This run uses the ASAP7 PDK with modified .lib files. The gates' delay, capacitance and power values were changed, so the results differ from those of the original ASAP7. The other PDK files (.lef, .gds, wire RC) are unchanged.

===== src/rtl/pipeline_pkg.sv =====
// rtl/pipeline_pkg.sv - shared opcodes, ALUOp encodings and control bundle for the ID stage
package pipeline_pkg;

    localparam logic [5:0] OP_RTYPE = 6'b000000;
    localparam logic [5:0] OP_LW    = 6'b100011;
    localparam logic [5:0] OP_SW    = 6'b101011;
    localparam logic [5:0] OP_BEQ   = 6'b000100;
    localparam logic [5:0] OP_ADDI  = 6'b001000;

    localparam logic [1:0] ALUOP_MEM   = 2'b00;
    localparam logic [1:0] ALUOP_BEQ   = 2'b01;
    localparam logic [1:0] ALUOP_RTYPE = 2'b10;

    typedef struct packed {
        logic       reg_dst;
        logic       alu_src;
        logic       mem_to_reg;
        logic       reg_write;
        logic       mem_read;
        logic       mem_write;
        logic       branch;
        logic [1:0] alu_op;
    } ctrl_t;

    localparam ctrl_t CTRL_NOP = '0;

    // Unknown opcodes fall through as a NOP bundle.
    function automatic ctrl_t decode_ctrl(input logic [5:0] opcode);
        ctrl_t c;
        c = CTRL_NOP;
        case (opcode)
            OP_RTYPE: begin
                c.reg_dst   = 1'b1;
                c.reg_write = 1'b1;
                c.alu_op    = ALUOP_RTYPE;
            end
            OP_LW: begin
                c.alu_src    = 1'b1;
                c.mem_to_reg = 1'b1;
                c.reg_write  = 1'b1;
                c.mem_read   = 1'b1;
                c.alu_op     = ALUOP_MEM;
            end
            OP_SW: begin
                c.alu_src   = 1'b1;
                c.mem_write = 1'b1;
                c.alu_op    = ALUOP_MEM;
            end
            OP_BEQ: begin
                c.branch = 1'b1;
                c.alu_op = ALUOP_BEQ;
            end
            OP_ADDI: begin
                c.alu_src   = 1'b1;
                c.reg_write = 1'b1;
                c.alu_op    = ALUOP_MEM;
            end
            default: ;
        endcase
        return c;
    endfunction

endpackage


===== src/rtl/registers_bypass.sv =====
// rtl/registers_bypass.sv - register file with sync reset, hardwired r0 and write-through reads
module registers_bypass #(
    parameter int DATA_WIDTH     = 32,
    parameter int REG_ADDR_WIDTH = 5
) (
    input  logic                      clock,
    input  logic                      reset,
    input  logic                      i_wr_en,
    input  logic [REG_ADDR_WIDTH-1:0] i_wr_addr,
    input  logic [DATA_WIDTH-1:0]     i_wr_data,
    input  logic [REG_ADDR_WIDTH-1:0] i_rd_addr_a,
    input  logic [REG_ADDR_WIDTH-1:0] i_rd_addr_b,
    output logic [DATA_WIDTH-1:0]     o_rd_data_a,
    output logic [DATA_WIDTH-1:0]     o_rd_data_b
);

    localparam int NUM_REGS = 2 ** REG_ADDR_WIDTH;

    logic [DATA_WIDTH-1:0] r_regs [NUM_REGS];
    logic                  w_wr_valid;

    assign w_wr_valid = i_wr_en && (i_wr_addr != '0);

    always_ff @(posedge clock) begin
        if (reset) begin
            for (int i = 0; i < NUM_REGS; i++) begin
                r_regs[i] <= '0;
            end
        end else if (w_wr_valid) begin
            r_regs[i_wr_addr] <= i_wr_data;
        end
    end

    // A same-cycle write-back wins over the stored value so ID sees fresh data.
    function automatic logic [DATA_WIDTH-1:0] read_port(input logic [REG_ADDR_WIDTH-1:0] addr);
        if (addr == '0) begin
            return '0;
        end else if (w_wr_valid && (i_wr_addr == addr)) begin
            return i_wr_data;
        end else begin
            return r_regs[addr];
        end
    endfunction

    assign o_rd_data_a = read_port(i_rd_addr_a);
    assign o_rd_data_b = read_port(i_rd_addr_b);

endmodule


===== src/rtl/instruction_decode_hz.sv =====
// rtl/instruction_decode_hz.sv - MIPS ID stage with load-use stall, flush and ID/EX register
module instruction_decode_hz
    import pipeline_pkg::*;
#(
    parameter int DATA_WIDTH     = 32,
    parameter int PC_WIDTH       = 11,
    parameter int REG_ADDR_WIDTH = 5
) (
    input  logic                      clock,
    input  logic                      reset,
    input  logic [31:0]               instruction,
    input  logic [PC_WIDTH-1:0]       current_pc,
    input  logic [DATA_WIDTH-1:0]     write_back_data,
    input  logic [REG_ADDR_WIDTH-1:0] write_back_address,
    input  logic                      RegWrite,
    input  logic                      flush,
    output logic                      stall_out,
    output logic [PC_WIDTH-1:0]       jump_dest_addr,
    output logic [DATA_WIDTH-1:0]     data_a,
    output logic [DATA_WIDTH-1:0]     data_b,
    output logic [DATA_WIDTH-1:0]     sign_extended,
    output logic [REG_ADDR_WIDTH-1:0] reg_dest_r_type,
    output logic [REG_ADDR_WIDTH-1:0] reg_dest_l_type,
    output logic                      RegDst_out,
    output logic                      ALUSrc_out,
    output logic                      MemToReg_out,
    output logic                      RegWrite_out,
    output logic                      MemRead_out,
    output logic                      MemWrite_out,
    output logic                      Branch_out,
    output logic [1:0]                ALUOp_out
);

    logic [REG_ADDR_WIDTH-1:0] w_rs;
    logic [REG_ADDR_WIDTH-1:0] w_rt;
    logic [REG_ADDR_WIDTH-1:0] w_rd;
    logic [DATA_WIDTH-1:0]     w_read_a;
    logic [DATA_WIDTH-1:0]     w_read_b;
    logic [DATA_WIDTH-1:0]     w_sext;
    logic [PC_WIDTH-1:0]       w_branch_offset;
    logic [PC_WIDTH-1:0]       w_target;
    ctrl_t                     w_ctrl;
    logic                      w_hazard;

    logic [PC_WIDTH-1:0]       r_jump_dest;
    logic [DATA_WIDTH-1:0]     r_data_a;
    logic [DATA_WIDTH-1:0]     r_data_b;
    logic [DATA_WIDTH-1:0]     r_sext;
    logic [REG_ADDR_WIDTH-1:0] r_rd;
    logic [REG_ADDR_WIDTH-1:0] r_rt;
    ctrl_t                     r_ctrl;

    assign w_rs = REG_ADDR_WIDTH'(instruction[25:21]);
    assign w_rt = REG_ADDR_WIDTH'(instruction[20:16]);
    assign w_rd = REG_ADDR_WIDTH'(instruction[15:11]);

    registers_bypass #(
        .DATA_WIDTH     (DATA_WIDTH),
        .REG_ADDR_WIDTH (REG_ADDR_WIDTH)
    ) u_regs (
        .clock       (clock),
        .reset       (reset),
        .i_wr_en     (RegWrite),
        .i_wr_addr   (write_back_address),
        .i_wr_data   (write_back_data),
        .i_rd_addr_a (w_rs),
        .i_rd_addr_b (w_rt),
        .o_rd_data_a (w_read_a),
        .o_rd_data_b (w_read_b)
    );

    assign w_ctrl          = decode_ctrl(instruction[31:26]);
    assign w_sext          = DATA_WIDTH'($signed(instruction[15:0]));
    assign w_branch_offset = PC_WIDTH'({w_sext, 2'b00});
    assign w_target        = current_pc + w_branch_offset;

    // The load in EX writes rt; a consumer in ID must wait one cycle for it.
    assign w_hazard  = r_ctrl.mem_read && (r_rt != '0) && ((r_rt == w_rs) || (r_rt == w_rt));
    assign stall_out = w_hazard && !flush;

    always_ff @(posedge clock) begin
        if (reset) begin
            r_jump_dest <= '0;
            r_data_a    <= '0;
            r_data_b    <= '0;
            r_sext      <= '0;
            r_rd        <= '0;
            r_rt        <= '0;
            r_ctrl      <= CTRL_NOP;
        end else begin
            r_jump_dest <= w_target;
            r_data_a    <= w_read_a;
            r_data_b    <= w_read_b;
            r_sext      <= w_sext;
            r_rd        <= w_rd;
            r_rt        <= w_rt;
            r_ctrl      <= (flush || w_hazard) ? CTRL_NOP : w_ctrl;
        end
    end

    assign jump_dest_addr  = r_jump_dest;
    assign data_a          = r_data_a;
    assign data_b          = r_data_b;
    assign sign_extended   = r_sext;
    assign reg_dest_r_type = r_rd;
    assign reg_dest_l_type = r_rt;
    assign RegDst_out      = r_ctrl.reg_dst;
    assign ALUSrc_out      = r_ctrl.alu_src;
    assign MemToReg_out    = r_ctrl.mem_to_reg;
    assign RegWrite_out    = r_ctrl.reg_write;
    assign MemRead_out     = r_ctrl.mem_read;
    assign MemWrite_out    = r_ctrl.mem_write;
    assign Branch_out      = r_ctrl.branch;
    assign ALUOp_out       = r_ctrl.alu_op;

endmodule

===== config.mk =====
export PLATFORM = asap7
export DESIGN_NAME = instruction_decode_hz
export DESIGN_NICKNAME = d
export VERILOG_FILES = /design/src/rtl/pipeline_pkg.sv /design/src/rtl/registers_bypass.sv /design/src/rtl/instruction_decode_hz.sv
export SDC_FILE = /design/constraint.sdc
export NUM_CORES = 2
export LEC_CHECK = 0
export ABC_CLOCK_PERIOD_IN_PS = 405
export BUFFER_PORTS_ARGS = -buffer_cell BUFx2_ASAP7_75t_R
export CAP_MARGIN = 20
export CORE_MARGIN = 1
export CORE_UTILIZATION = 56
export CORNER = WC
export DETAILED_ROUTE_END_ITERATION = 10
export GPL_ROUTABILITY_DRIVEN = 0
export PLACE_DENSITY = 0.75
export RECOVER_POWER = 50
export SYNTH_ARGS = -nofsm -noshare
export SYNTH_HDL_FRONTEND = slang
export SYNTH_HIERARCHICAL = 1
export SYNTH_MINIMUM_KEEP_SIZE = 0
export SYNTH_SLANG_ARGS = --single-unit
export WC_NLDM_LIB_FILES = /design/modified/asap7sc7p5t_AO_RVT_SS_nldm_211120.lib /design/modified/asap7sc7p5t_INVBUF_RVT_SS_nldm_220122.lib /design/modified/asap7sc7p5t_OA_RVT_SS_nldm_211120.lib /design/modified/asap7sc7p5t_SIMPLE_RVT_SS_nldm_211120.lib /design/modified/asap7sc7p5t_SEQ_RVT_SS_nldm_220123.lib

===== constraint.sdc =====
# times in ps, capacitances in fF
create_clock -name clock -period 405 [get_ports clock]
set_clock_uncertainty 20 [all_clocks]
set_input_delay 0 -clock clock [delete_from_list [all_inputs] [get_ports clock]]
set_output_delay 0 -clock clock [all_outputs]
set_load 1 [all_outputs]

===== asap7_excerpts/config.mk =====
# Some lines of asap7/config.mk
# The design's config.mk overrides what is set with ?=.
export DONT_USE_CELLS          = *x1p*_ASAP7* *xp*_ASAP7*
export DONT_USE_CELLS          += SDF* ICG*
export IO_PLACER_H             ?= M4
export IO_PLACER_V             ?= M5
export PLACE_DENSITY ?= 0.60
export MIN_ROUTING_LAYER       ?= M2
export MIN_CLK_ROUTING_LAYER   ?= M4
export MAX_ROUTING_LAYER       ?= M7

===== asap7_excerpts/tech.lef =====
# Some lines of asap7/lef/asap7_tech_1x_201209.lef
LAYER M1
  TYPE ROUTING ;
  DIRECTION VERTICAL ;
  PITCH 0.036 ;
  WIDTH 0.018 ;
END M1
LAYER M2
  TYPE ROUTING ;
  DIRECTION HORIZONTAL ;
  WIDTH 0.018 ;
  PITCH 0.045 0.036 ;
END M2
LAYER M3
  TYPE ROUTING ;
  DIRECTION VERTICAL ;
  PITCH 0.036 ;
  WIDTH 0.018 ;
END M3
LAYER M4
  TYPE ROUTING ;
  DIRECTION HORIZONTAL ;
  PITCH 0.048 ;
  WIDTH 0.024 ;
END M4
LAYER M5
  TYPE ROUTING ;
  DIRECTION VERTICAL ;
  PITCH 0.048 ;
  WIDTH 0.024 ;
END M5
LAYER M6
  TYPE ROUTING ;
  DIRECTION HORIZONTAL ;
  PITCH 0.064 ;
  WIDTH 0.032 ;
END M6
LAYER M7
  TYPE ROUTING ;
  DIRECTION VERTICAL ;
  PITCH 0.064 ;
  WIDTH 0.032 ;
  TYPE ROUTING ;
  DIRECTION VERTICAL ;
END M7
# Some lines of asap7/lef/asap7sc7p5t_28_R_1x_220121a.lef
SITE asap7sc7p5t
  CLASS CORE ;
  SIZE 0.054 BY 0.270 ;
END asap7sc7p5t

===== asap7_excerpts/setRC.tcl =====
# Some lines of asap7/setRC.tcl
# kohm/um and fF/um, for estimates until the routed wires are extracted.
set_layer_rc -layer M2 -resistance 4.62311E-02 -capacitance 1.84542E-01
set_layer_rc -layer M3 -resistance 3.63251E-02 -capacitance 1.53955E-01
set_layer_rc -layer M4 -resistance 2.03083E-02 -capacitance 1.89434E-01
set_layer_rc -layer M5 -resistance 1.93005E-02 -capacitance 1.71593E-01
set_layer_rc -layer M6 -resistance 1.18619E-02 -capacitance 1.76146E-01
set_layer_rc -layer M7 -resistance 1.25311E-02 -capacitance 1.47030E-01
set_wire_rc -signal -resistance 3.23151E-02 -capacitance 1.73323E-01
set_wire_rc -clock -resistance 5.13971E-02 -capacitance 1.44549E-01

===== asap7_excerpts/modified/cells.lib =====
/* Modified .lib (not the original ASAP7 values) */
/* Excerpt of the modified library that the flow read. It holds, for a selection of cell families,
   the type with the most instances after synthesis. It also covers part of the worst setup path
   after synthesis. Some of that path's arcs have their delay table, with only the index points near
   the path's slews and loads. Where several tables fit an arc's edges, the slowest sets its delay;
   tables that set no delay on this path are left out. Further tables are examples, with their first
   few index points only. Units and nominal conditions, the same in each file, are given once.
   Everything else is left out. */
/* /design/modified/asap7sc7p5t_AO_RVT_SS_nldm_211120.lib (modified) */
library (asap7sc7p5t_AO_RVT_SS_nldm_211120) {
  delay_model : table_lookup;
  capacitive_load_unit (1,ff);
  leakage_power_unit : "1pW";
  time_unit : "1ps";
  voltage_unit : "1V";
  input_threshold_pct_fall : 50;
  input_threshold_pct_rise : 50;
  nom_voltage : 0.63;
  output_threshold_pct_fall : 50;
  output_threshold_pct_rise : 50;
  slew_lower_threshold_pct_fall : 10;
  slew_lower_threshold_pct_rise : 10;
  slew_upper_threshold_pct_fall : 90;
  slew_upper_threshold_pct_rise : 90;
  lu_table_template (delay_template_7x7_x1) {
    variable_1 : input_net_transition;
    variable_2 : total_output_net_capacitance;
  }
  cell (AO22x1_ASAP7_75t_R) {
    area : 0.13122;
    pin (Y) {
      direction : output;
      function : "(A1 * A2) + (B1 * B2)";
      timing () {
        related_pin : "B2";
        timing_sense : positive_unate;
        timing_type : combinational;
        when : "(!A1 * A2 * B1)";
        cell_fall (delay_template_7x7_x1) {
          index_1 ("5, 10");
          index_2 ("0.72, 1.44");
          values ( \
            "30.2791, 34.4697", \
            "31.2817, 35.4779" \
          );
        }
      }
    }
    pin (A1) {
      direction : input;
      capacitance : 0.274458;
      rise_capacitance : 0.274458;
      fall_capacitance : 0.273353;
    }
    pin (A2) {
      direction : input;
      capacitance : 0.300736;
      rise_capacitance : 0.29886;
      fall_capacitance : 0.300736;
    }
    pin (B1) {
      direction : input;
      capacitance : 0.29215;
      rise_capacitance : 0.29215;
      fall_capacitance : 0.288371;
    }
    pin (B2) {
      direction : input;
      capacitance : 0.312351;
      rise_capacitance : 0.312351;
      fall_capacitance : 0.312206;
    }
  }
  cell (AO32x1_ASAP7_75t_R) {
    area : 0.11664;
    leakage_power () {
      value : 625.037;
    }
    pin (Y) {
      direction : output;
      function : "(A1 * A2 * A3) + (B1 * B2)";
      timing () {
        related_pin : "B1";
        timing_sense : positive_unate;
        timing_type : combinational;
        when : "(A1 * A2 * !A3 * B2)";
        cell_fall (delay_template_7x7_x1) {
          index_1 ("5, 10");
          index_2 ("0.72, 1.44");
          values ( \
            "35.1984, 39.5521", \
            "36.1829, 40.5532" \
          );
        }
      }
    }
    pin (A1) {
      direction : input;
      capacitance : 0.368913;
      rise_capacitance : 0.366644;
      fall_capacitance : 0.368913;
    }
    pin (A2) {
      direction : input;
      capacitance : 0.302455;
      rise_capacitance : 0.302455;
      fall_capacitance : 0.300336;
    }
    pin (A3) {
      direction : input;
      capacitance : 0.340612;
      rise_capacitance : 0.340612;
      fall_capacitance : 0.337594;
    }
    pin (B1) {
      direction : input;
      capacitance : 0.32816;
      rise_capacitance : 0.32816;
      fall_capacitance : 0.327974;
    }
    pin (B2) {
      direction : input;
      capacitance : 0.294744;
      rise_capacitance : 0.294744;
      fall_capacitance : 0.291434;
    }
  }
}
/* /design/modified/asap7sc7p5t_INVBUF_RVT_SS_nldm_220122.lib (modified) */
library (asap7sc7p5t_INVBUF_RVT_SS_nldm_211120) {
  lu_table_template (delay_template_7x7_x1) {
    variable_1 : input_net_transition;
    variable_2 : total_output_net_capacitance;
  }
  power_lut_template (power_template_7x7_x1) {
    variable_1 : input_transition_time;
    variable_2 : total_output_net_capacitance;
  }
  cell (BUFx2_ASAP7_75t_R) {
    area : 0.0729;
    leakage_power () {
      value : 773.219;
    }
    pin (Y) {
      direction : output;
      function : "A";
      timing () {
        related_pin : "A";
        timing_sense : positive_unate;
        timing_type : combinational;
        cell_fall (delay_template_7x7_x1) {
          index_1 ("10, 20");
          index_2 ("1.44, 2.88");
          values ( \
            "22.5935, 26.1603", \
            "25.378, 28.9574" \
          );
        }
      }
      internal_power () {
        related_pin : "A";
        rise_power (power_template_7x7_x1) {
          index_1 ("5, 10, 20");
          index_2 ("1.44, 2.88");
          values ( \
            "0.164321, 0.171805", \
            "0.162049, 0.169283", \
            "0.157051, 0.163181" \
          );
        }
      }
    }
    pin (A) {
      direction : input;
      capacitance : 0.44572;
      rise_capacitance : 0.44572;
      fall_capacitance : 0.44561;
    }
  }
  cell (INVx1_ASAP7_75t_R) {
    area : 0.04374;
    leakage_power () {
      value : 367.722;
    }
    pin (Y) {
      direction : output;
      function : "!A";
      timing () {
        related_pin : "A";
        timing_sense : negative_unate;
        timing_type : combinational;
        cell_rise (delay_template_7x7_x1) {
          index_1 ("5, 10, 20");
          index_2 ("0.72, 1.44, 2.88");
          values ( \
            "6.7565, 9.94384, 16.2375", \
            "7.95974, 11.1691, 17.4699", \
            "10.3428, 13.6196, 19.9346" \
          );
        }
      }
    }
    pin (A) {
      direction : input;
      capacitance : 0.671369;
      rise_capacitance : 0.671369;
      fall_capacitance : 0.67061;
    }
  }
}
/* /design/modified/asap7sc7p5t_OA_RVT_SS_nldm_211120.lib (modified) */
library (asap7sc7p5t_OA_RVT_SS_nldm_211120) {
  lu_table_template (delay_template_7x7_x1) {
    variable_1 : input_net_transition;
    variable_2 : total_output_net_capacitance;
  }
  power_lut_template (power_template_7x7_x1) {
    variable_1 : input_transition_time;
    variable_2 : total_output_net_capacitance;
  }
  cell (OA21x2_ASAP7_75t_R) {
    area : 0.10206;
    leakage_power () {
      value : 1746.98;
    }
    pin (Y) {
      direction : output;
      function : "(A1 * B) + (A2 * B)";
      timing () {
        related_pin : "A1";
        timing_sense : positive_unate;
        timing_type : combinational;
        cell_rise (delay_template_7x7_x1) {
          index_1 ("5, 10");
          index_2 ("1.44, 2.88");
          values ( \
            "18.7223, 22.3197", \
            "19.6716, 23.2739" \
          );
        }
      }
      internal_power () {
        related_pin : "B";
        when : "(!A1 * A2)";
        rise_power (power_template_7x7_x1) {
          index_1 ("5, 10, 20");
          index_2 ("1.44, 2.88");
          values ( \
            "0.152796, 0.159508", \
            "0.150658, 0.157134", \
            "0.147047, 0.152911" \
          );
        }
      }
    }
    pin (A1) {
      direction : input;
      capacitance : 0.436054;
      rise_capacitance : 0.432081;
      fall_capacitance : 0.436054;
    }
    pin (A2) {
      direction : input;
      capacitance : 0.461485;
      rise_capacitance : 0.461485;
      fall_capacitance : 0.460823;
    }
    pin (B) {
      direction : input;
      capacitance : 0.451867;
      rise_capacitance : 0.451867;
      fall_capacitance : 0.446715;
    }
  }
}
/* /design/modified/asap7sc7p5t_SIMPLE_RVT_SS_nldm_211120.lib (modified) */
library (asap7sc7p5t_SIMPLE_RVT_SS_nldm_211120) {
  lu_table_template (delay_template_7x7_x1) {
    variable_1 : input_net_transition;
    variable_2 : total_output_net_capacitance;
  }
  cell (AND2x2_ASAP7_75t_R) {
    area : 0.08748;
    leakage_power () {
      value : 1196.98;
    }
    pin (Y) {
      direction : output;
      function : "(A * B)";
    }
    pin (A) {
      direction : input;
      capacitance : 0.434071;
      rise_capacitance : 0.434071;
      fall_capacitance : 0.424039;
    }
    pin (B) {
      direction : input;
      capacitance : 0.475676;
      rise_capacitance : 0.475191;
      fall_capacitance : 0.475676;
    }
  }
  cell (AND5x1_ASAP7_75t_R) {
    area : 0.11664;
    pin (Y) {
      direction : output;
      function : "(A * B * C * D * E)";
      timing () {
        related_pin : "E";
        timing_sense : positive_unate;
        timing_type : combinational;
        cell_fall (delay_template_7x7_x1) {
          index_1 ("10, 20");
          index_2 ("5.76, 11.52");
          values ( \
            "48.121, 70.4714", \
            "50.7633, 73.1109" \
          );
        }
      }
    }
    pin (A) {
      direction : input;
      capacitance : 0.466593;
      rise_capacitance : 0.464899;
      fall_capacitance : 0.466593;
    }
    pin (B) {
      direction : input;
      capacitance : 0.420093;
      rise_capacitance : 0.420093;
      fall_capacitance : 0.410918;
    }
    pin (C) {
      direction : input;
      capacitance : 0.418809;
      rise_capacitance : 0.418809;
      fall_capacitance : 0.407997;
    }
    pin (D) {
      direction : input;
      capacitance : 0.41853;
      rise_capacitance : 0.41853;
      fall_capacitance : 0.408319;
    }
    pin (E) {
      direction : input;
      capacitance : 0.455409;
      rise_capacitance : 0.455409;
      fall_capacitance : 0.442973;
    }
  }
  cell (MAJx2_ASAP7_75t_R) {
    area : 0.13122;
    leakage_power () {
      value : 995.541;
    }
    pin (Y) {
      direction : output;
      function : "(A * B) + (A * C) + (B * C)";
      timing () {
        related_pin : "A";
        timing_sense : positive_unate;
        timing_type : combinational;
        cell_rise (delay_template_7x7_x1) {
          index_1 ("5, 10");
          index_2 ("1.44, 2.88, 5.76");
          values ( \
            "32.3442, 38.3515, 48.7544", \
            "33.9001, 39.8907, 50.3062" \
          );
        }
      }
    }
    pin (A) {
      direction : input;
      capacitance : 0.60035;
      rise_capacitance : 0.600042;
      fall_capacitance : 0.60035;
    }
    pin (B) {
      direction : input;
      capacitance : 1.12993;
      rise_capacitance : 1.12086;
      fall_capacitance : 1.12993;
    }
    pin (C) {
      direction : input;
      capacitance : 0.953231;
      rise_capacitance : 0.953231;
      fall_capacitance : 0.951387;
    }
  }
  cell (NAND2x1_ASAP7_75t_R) {
    area : 0.08748;
    leakage_power () {
      value : 550.746;
    }
    pin (Y) {
      direction : output;
      function : "(!A) + (!B)";
      timing () {
        related_pin : "A";
        timing_sense : negative_unate;
        timing_type : combinational;
        cell_rise (delay_template_7x7_x1) {
          index_1 ("5, 10");
          index_2 ("0.72, 1.44, 2.88");
          values ( \
            "11.6241, 15.3099, 22.5263", \
            "12.9009, 16.6184, 23.8647" \
          );
        }
      }
    }
    pin (A) {
      direction : input;
      capacitance : 0.971144;
      rise_capacitance : 0.971144;
      fall_capacitance : 0.937041;
    }
    pin (B) {
      direction : input;
      capacitance : 0.970666;
      rise_capacitance : 0.97057;
      fall_capacitance : 0.970666;
    }
  }
  cell (NOR2x1_ASAP7_75t_R) {
    area : 0.08748;
    leakage_power () {
      value : 513.961;
    }
    pin (Y) {
      direction : output;
      function : "(!A * !B)";
      timing () {
        related_pin : "A";
        timing_sense : negative_unate;
        timing_type : combinational;
        cell_fall (delay_template_7x7_x1) {
          index_1 ("20, 40, 80");
          index_2 ("0.72, 1.44");
          values ( \
            "19.3204, 23.441", \
            "26.2612, 31.4628", \
            "36.1664, 43.1576" \
          );
        }
      }
    }
    pin (A) {
      direction : input;
      capacitance : 0.874391;
      rise_capacitance : 0.849176;
      fall_capacitance : 0.874391;
    }
    pin (B) {
      direction : input;
      capacitance : 0.888758;
      rise_capacitance : 0.888758;
      fall_capacitance : 0.887156;
    }
  }
  cell (OR3x1_ASAP7_75t_R) {
    area : 0.08748;
    leakage_power () {
      value : 444.644;
    }
    pin (Y) {
      direction : output;
      function : "(A) + (B) + (C)";
    }
    pin (A) {
      direction : input;
      capacitance : 0.52172;
      rise_capacitance : 0.52172;
      fall_capacitance : 0.521017;
    }
    pin (B) {
      direction : input;
      capacitance : 0.485358;
      rise_capacitance : 0.479094;
      fall_capacitance : 0.485358;
    }
    pin (C) {
      direction : input;
      capacitance : 0.485853;
      rise_capacitance : 0.477365;
      fall_capacitance : 0.485853;
    }
  }
  cell (OR4x1_ASAP7_75t_R) {
    area : 0.10206;
    pin (Y) {
      direction : output;
      function : "(A) + (B) + (C) + (D)";
      timing () {
        related_pin : "C";
        timing_sense : positive_unate;
        timing_type : combinational;
        cell_fall (delay_template_7x7_x1) {
          index_1 ("10, 20, 40");
          index_2 ("0.72, 1.44");
          values ( \
            "53.9901, 59.9886", \
            "55.7656, 61.7572", \
            "59.0499, 65.0368" \
          );
        }
      }
    }
    pin (A) {
      direction : input;
      capacitance : 0.526289;
      rise_capacitance : 0.526289;
      fall_capacitance : 0.523612;
    }
    pin (B) {
      direction : input;
      capacitance : 0.484386;
      rise_capacitance : 0.478307;
      fall_capacitance : 0.484386;
    }
    pin (C) {
      direction : input;
      capacitance : 0.48056;
      rise_capacitance : 0.47305;
      fall_capacitance : 0.48056;
    }
    pin (D) {
      direction : input;
      capacitance : 0.498699;
      rise_capacitance : 0.489526;
      fall_capacitance : 0.498699;
    }
  }
  cell (XNOR2x2_ASAP7_75t_R) {
    area : 0.16038;
    leakage_power () {
      value : 1967.98;
    }
    pin (Y) {
      direction : output;
      function : "(A * B) + (!A * !B)";
      timing () {
        related_pin : "A";
        timing_sense : positive_unate;
        timing_type : combinational;
        when : "B";
        cell_rise (delay_template_7x7_x1) {
          index_1 ("5, 10, 20");
          index_2 ("1.44, 2.88");
          values ( \
            "19.3355, 22.9039", \
            "20.138, 23.7076", \
            "21.7195, 25.2826" \
          );
        }
      }
    }
    pin (A) {
      direction : input;
      capacitance : 0.911213;
      rise_capacitance : 0.910391;
      fall_capacitance : 0.911213;
    }
    pin (B) {
      direction : input;
      capacitance : 0.867379;
      rise_capacitance : 0.867379;
      fall_capacitance : 0.781384;
    }
  }
}
/* /design/modified/asap7sc7p5t_SEQ_RVT_SS_nldm_220123.lib (modified) */
library (asap7sc7p5t_SEQ_RVT_SS_nldm_220123) {
  lu_table_template (delay_template_7x7) {
    variable_1 : input_net_transition;
    variable_2 : total_output_net_capacitance;
  }
  power_lut_template (passive_power_template_7x1) {
    variable_1 : input_transition_time;
  }
  cell (DFFHQNx1_ASAP7_75t_R) {
    area : 0.2916;
    leakage_power () {
      value : 1700.05;
    }
    pin (QN) {
      direction : output;
      function : "IQN";
      timing () {
        related_pin : "CLK";
        timing_sense : non_unate;
        timing_type : rising_edge;
        cell_rise (delay_template_7x7) {
          index_1 ("5, 10");
          index_2 ("1.44, 2.88, 5.76");
          values ( \
            "82.6575, 96.1705, 118.971", \
            "84.6034, 98.1229, 120.919" \
          );
        }
      }
    }
    pin (CLK) {
      direction : input;
      capacitance : 0.397508;
      rise_capacitance : 0.397445;
      fall_capacitance : 0.397508;
      internal_power () {
        when : "(!D * !QN)";
        fall_power (passive_power_template_7x1) {
          index_1 ("5, 10, 20");
          values ( \
            "0.47838, 0.476151, 0.471808" \
          );
        }
      }
    }
    pin (D) {
      direction : input;
      capacitance : 0.467006;
      rise_capacitance : 0.467006;
      fall_capacitance : 0.461605;
    }
    ff (IQN,IQNN) {
      clocked_on : "CLK";
      next_state : "!D";
    }
  }
}

The following results are with the modified .lib, not the original.
Cells and area after synthesis, for the excerpt's cell types
{ "synth_cell_usage": {"columns": ["cell_type", "n", "total_area_um2"], "rows": [
  ["OA21x2", 1127, 115.022],
  ["DFFHQNx1", 1096, 319.594],
  ["BUFx2", 844, 61.528],
  ["NAND2x1", 694, 60.711],
  ["INVx1", 623, 27.250],
  ["AO32x1", 411, 47.939],
  ["AND2x2", 318, 27.819],
  ["OR3x1", 158, 13.822],
  ["NOR2x1", 94, 8.223],
  ["OR4x1", 79, 8.063],
  ["AO22x1", 29, 3.805],
  ["XNOR2x2", 17, 2.726],
  ["MAJx2", 3, 0.394],
  ["AND5x1", 2, 0.233],
  ["other types (30)", 2221, 251.724],
  ["total", 7716, 948.852]
]} }

Slew, load and delay along the worst setup path after synthesis
Ideal clock, no wire load.
{ "synth_path_start": {"kind": "flip-flop to flip-flop", "launch_clock_arrival_ps": 0.0} }
{ "synth_path_arcs": {"columns": ["cell_type", "arc", "edges", "in_slew_ps", "fanout", "load_fF", "arc_delay_ps", "out_arrival_ps"], "rows": [
  ["DFFHQNx1", "CLK->QN", "rise->rise", 0.0, 3, 2.39, 89.7, 89.7],
  ["NOR2x1", "A->Y", "rise->fall", 56.4, 1, 0.42, 27.8, 117.5],
  ["AO21x1", "B->Y", "fall->fall", 25.3, 1, 0.33, 27.9, 145.4],
  ["AO32x1", "B1->Y", "fall->fall", 9.7, 1, 0.48, 34.7, 180.1],
  ["OR4x1", "C->Y", "fall->fall", 13.6, 1, 0.44, 52.3, 232.4],
  ["AND5x1", "E->Y", "fall->fall", 18.5, 1, 0.31, 29.2, 261.6],
  ["AO22x1", "B2->Y", "fall->fall", 8.2, 1, 0.45, 29.3, 290.9],
  ["BUFx2", "A->Y", "fall->fall", 12.5, 1, 0.48, 20.9, 311.8],
  ["AND2x2", "B->Y", "fall->fall", 8.0, 1, 0.46, 20.7, 332.6]
]} }
{ "synth_capture": {"t_arrival_ps": 332.6, "required_time_ps": 376.4, "setup_slack_ps": 43.8} }

The following results are with the modified .lib, not the original.
==> metrics.yaml <==
outcome:
  status: "finished with violations"
  violations: "max-slew violations, negative setup slack"
synthesis:
  synth_seq_cells: 1096
  syn-cell-area_sq_um: 948.9
  syn_area_per_cell_sq_um: 0.1230
  yosysSeqAreaShare_pct: 33.68
  ys_warn_count: 33
  synthFlopType: "DFFHQNx1"
  synth_cells: 7716
  ys_types: 44
  ys_async_sr_fraction_pct: 0
  syn-num-nets: 7802
power_and_ir_drop:
  p_leak_nw: 8098
  pwr-share-clk_pct: 35.9
  switching_power_mw: 1.434
  power.density_nw_per_um2: 5954
  sw_frac_of_total_pct: 23.96
  seq_power_share_pct: 47.1
  p_comb_share_pct: 17.0
  peakVddDrop_v: 0.003648
  p_int_mw: 4.543
timing:
  fmax_mhz: 2190
  relSlewSlack_pct: -23.96
  drv_slew: 109
  fin_ws_ps: -51.64
  fin_crit_sh_pct: 112.8
  rsz0062_at_grt: "true"
  post-route-min-period_ps: 456.6
  hold_violations: 0
  tns_ps: -7171
  setup_viol: 413
  tightest_slew_ps: 396.7
drt:
  drcViolationCount: 0
  first_iter_violations: 2557
  drt-total-wl_mm: 32.27
  drt-pass1-iter-count: 7
  wl_per_cell_um: 3.869
  vias_per_cell: 9.751
  ant_nets: 0
  via_count: 81330
clock_tree:
  htreeDepth: 3
  path_clk_slew_ps: 16
  cts_num_sinks: 1096
  cts_tree: "built"
  cts_buffers: 69
  clockBufferDepth: 3
  root_buffer: "BUFx8"
  clk_latency_ps: 117
global_route:
  grt_pass1_wl_mm: 44.49
  use_m2_pct: 42.65
  grtUsagem4_pct: 11.03
  grt_max_degree: 150
  grt_busiest_layer: "M2"
  grt.total_usage_pct: 19.87
  grt_overflow: 0
  first_global_vias: 67330
  grtUsagem3_pct: 39.46
floorplanning:
  fp.dieH_um: 43.16
  die_w_um: 43.16
  start_util_pct: 56.26
  fp-row-count: 152
  die-area_sq_um: 1863
  ios: 211
  core_area_sq_um: 1687
hold_path:
  timing.hold.worst.start: "write_back_data[10]"
  holdPathStages: 6
  holdPathEnd: "u_regs/r_regs[5][10]"
  min_path_type: "in2reg"
worst_setup_path:
  start_kind: "primary input"
  reg2reg_depth: 8
  critPathArrivalTime_ps: 527
  crit-reg2reg-launch: "reg_dest_l_type[4]"
  crit_fanout: 108
  r2r_slack_ps: 2
  cp_data_required_time_ps: 475
  criticalPathCategory: "in2reg"
  reg2reg_to: "ALUOp_out[0]"
  worstSetupEndpointType: "register"
cells_and_area:
  fin_util_pct: 59.62
  fillers: 8424
  area.growth.synth_to_final_pct: 5.964
  layout_commonest_cell: "OA21x2"
  layout.cells.non_filler: 8341
  antenna_cells: 0
  final_cell_mix: "1127 x OA21x2, 1096 x DFFHQNx1, 705 x OAI21x1"
  final_layout_size_suffix_gt1_share_pct: 43.48
  fin_nets: 7990
placement:
  portBuffers: 210
  dp.cells: 7769
  dp_hpwl_mm: 19.97
  dp_slack_ps: 0.1059
run:
  maxCapViolCount: 0
cell usage after synthesis (41+ instances only):
library cell / instances / area share (%)
OA21x2: 1127 / 12
AND2x2: 318 / 2.9
NAND2x1: 694 / 6.4
OA211x2: 619 / 7.6
AO21x1: 379 / 3.5
AO221x1: 71 / 1.1
NOR2x1: 94 / 0.87
OR2x2: 79 / 0.73
OR4x1: 79 / 0.85
INVx1: 623 / 2.9
AO32x1: 411 / 5.1
AND3x1: 63 / 0.58
OAI21x1: 705 / 8.7
OR3x1: 158 / 1.5
AOI22x1: 41 / 0.63
BUFx3: 81 / 0.75
DFFHQNx1: 1096 / 34
BUFx2: 844 / 6.5
kinds of logic after synthesis:
kind of cell	count (synthesis)	synth area share, %
compound gates	3464	40.45
buf+inv	1601	11.00
simple gates	1521	14.29
flops	1096	33.68
xor+xnor	29	0.4902
fa+ha+maj	5	0.08451
routing by layer:
layer  wire length (um)  vias up  share of wire [%]
M5                 1071       71                3.3
M1                    -    27630                  -
M3                15030     9303                 47
M2                 9036    43330                 28
M6                   97        4               0.30
M7                    8        -              0.025
M4                 7022      995                 22
worst max-delay path, stage by stage:
cell and delay [ps]:
BUFx2 15, BUFx2 17, BUFx4 26, BUFx3 131, INVx3 64, AND2x2 53, NAND2x1 25, BUFx3 76
OA21x2 37, BUFx2 18
layout make-up:
class	count	area, sq um	area share, %
timing repair buffer	1095	94.45	9.394
clock inverter	31	2.347	0.2335
multi-input combinational	5019	524.9	52.20
inverter	623	27.48	2.733
tap	381	11.11	1.105
sequential	1096	319.6	31.79
clock buffer	96	25.60	2.546
power by group through the flow:
stage | logic (mW) | clock network, mW | registers (mW)
final | 1.02 | 2.15 | 2.82
after global placement | 0.911 | 0 | 2.89
after global routing | 1.03 | 2.20 | 2.82
after CTS | 0.986 | 2.12 | 2.82
after detailed placement | 0.917 | 0 | 2.89
after floorplan | 0.764 | 0 | 2.87
worst max path at each step:
stage,from,endpoint,cells past startpoint
5_1_grt,reg_dest_l_type[4],stall_out,5
6_report,write_back_address[1],u_regs/r_regs[25][19],10
2_1_floorplan,u_regs/r_regs[20][9],data_a[9],8
3_3_place_gp,instruction[21],data_a[10],11
4_1_cts,reg_dest_l_type[0],stall_out,5
3_5_place_dp,instruction[21],data_a[10],11
registers in the layout, summed over array words and instances (netlist names):
name	count
ALUOp_out	2
ALUSrc_out	1
Branch_out	1
MemRead_out	1
MemWrite_out	1
RegDst_out	1
RegWrite_out	1
data_a	32
data_b	32
jump_dest_addr	11
reg_dest_l_type	5
sign_extended	16
u_regs/r_regs	992
what timing repair did:
item | in CTS | in global routing
resized for setup | 1 | 0
pin swaps | 5 | 8
hold buffers | 438 | 0
setup buffers | 5 | 2
hold endpoints to repair | 1096 | 0
endpoints found under the setup margin | 1 | 1
through the flow:
stage          hold WS (ps)  instance area (sq um)  total power [mW]
6_report              7.235                   1005             5.986
5_1_grt               2.668                   1005             6.053
4_1_cts              0.1143                   1009             5.929
3_5_place_dp          2.230                  948.7             3.806
3_3_place_gp          2.238                  948.7             3.800
2_1_floorplan        -20.66                  948.9             3.637
Power figures use the tool's default switching activity.
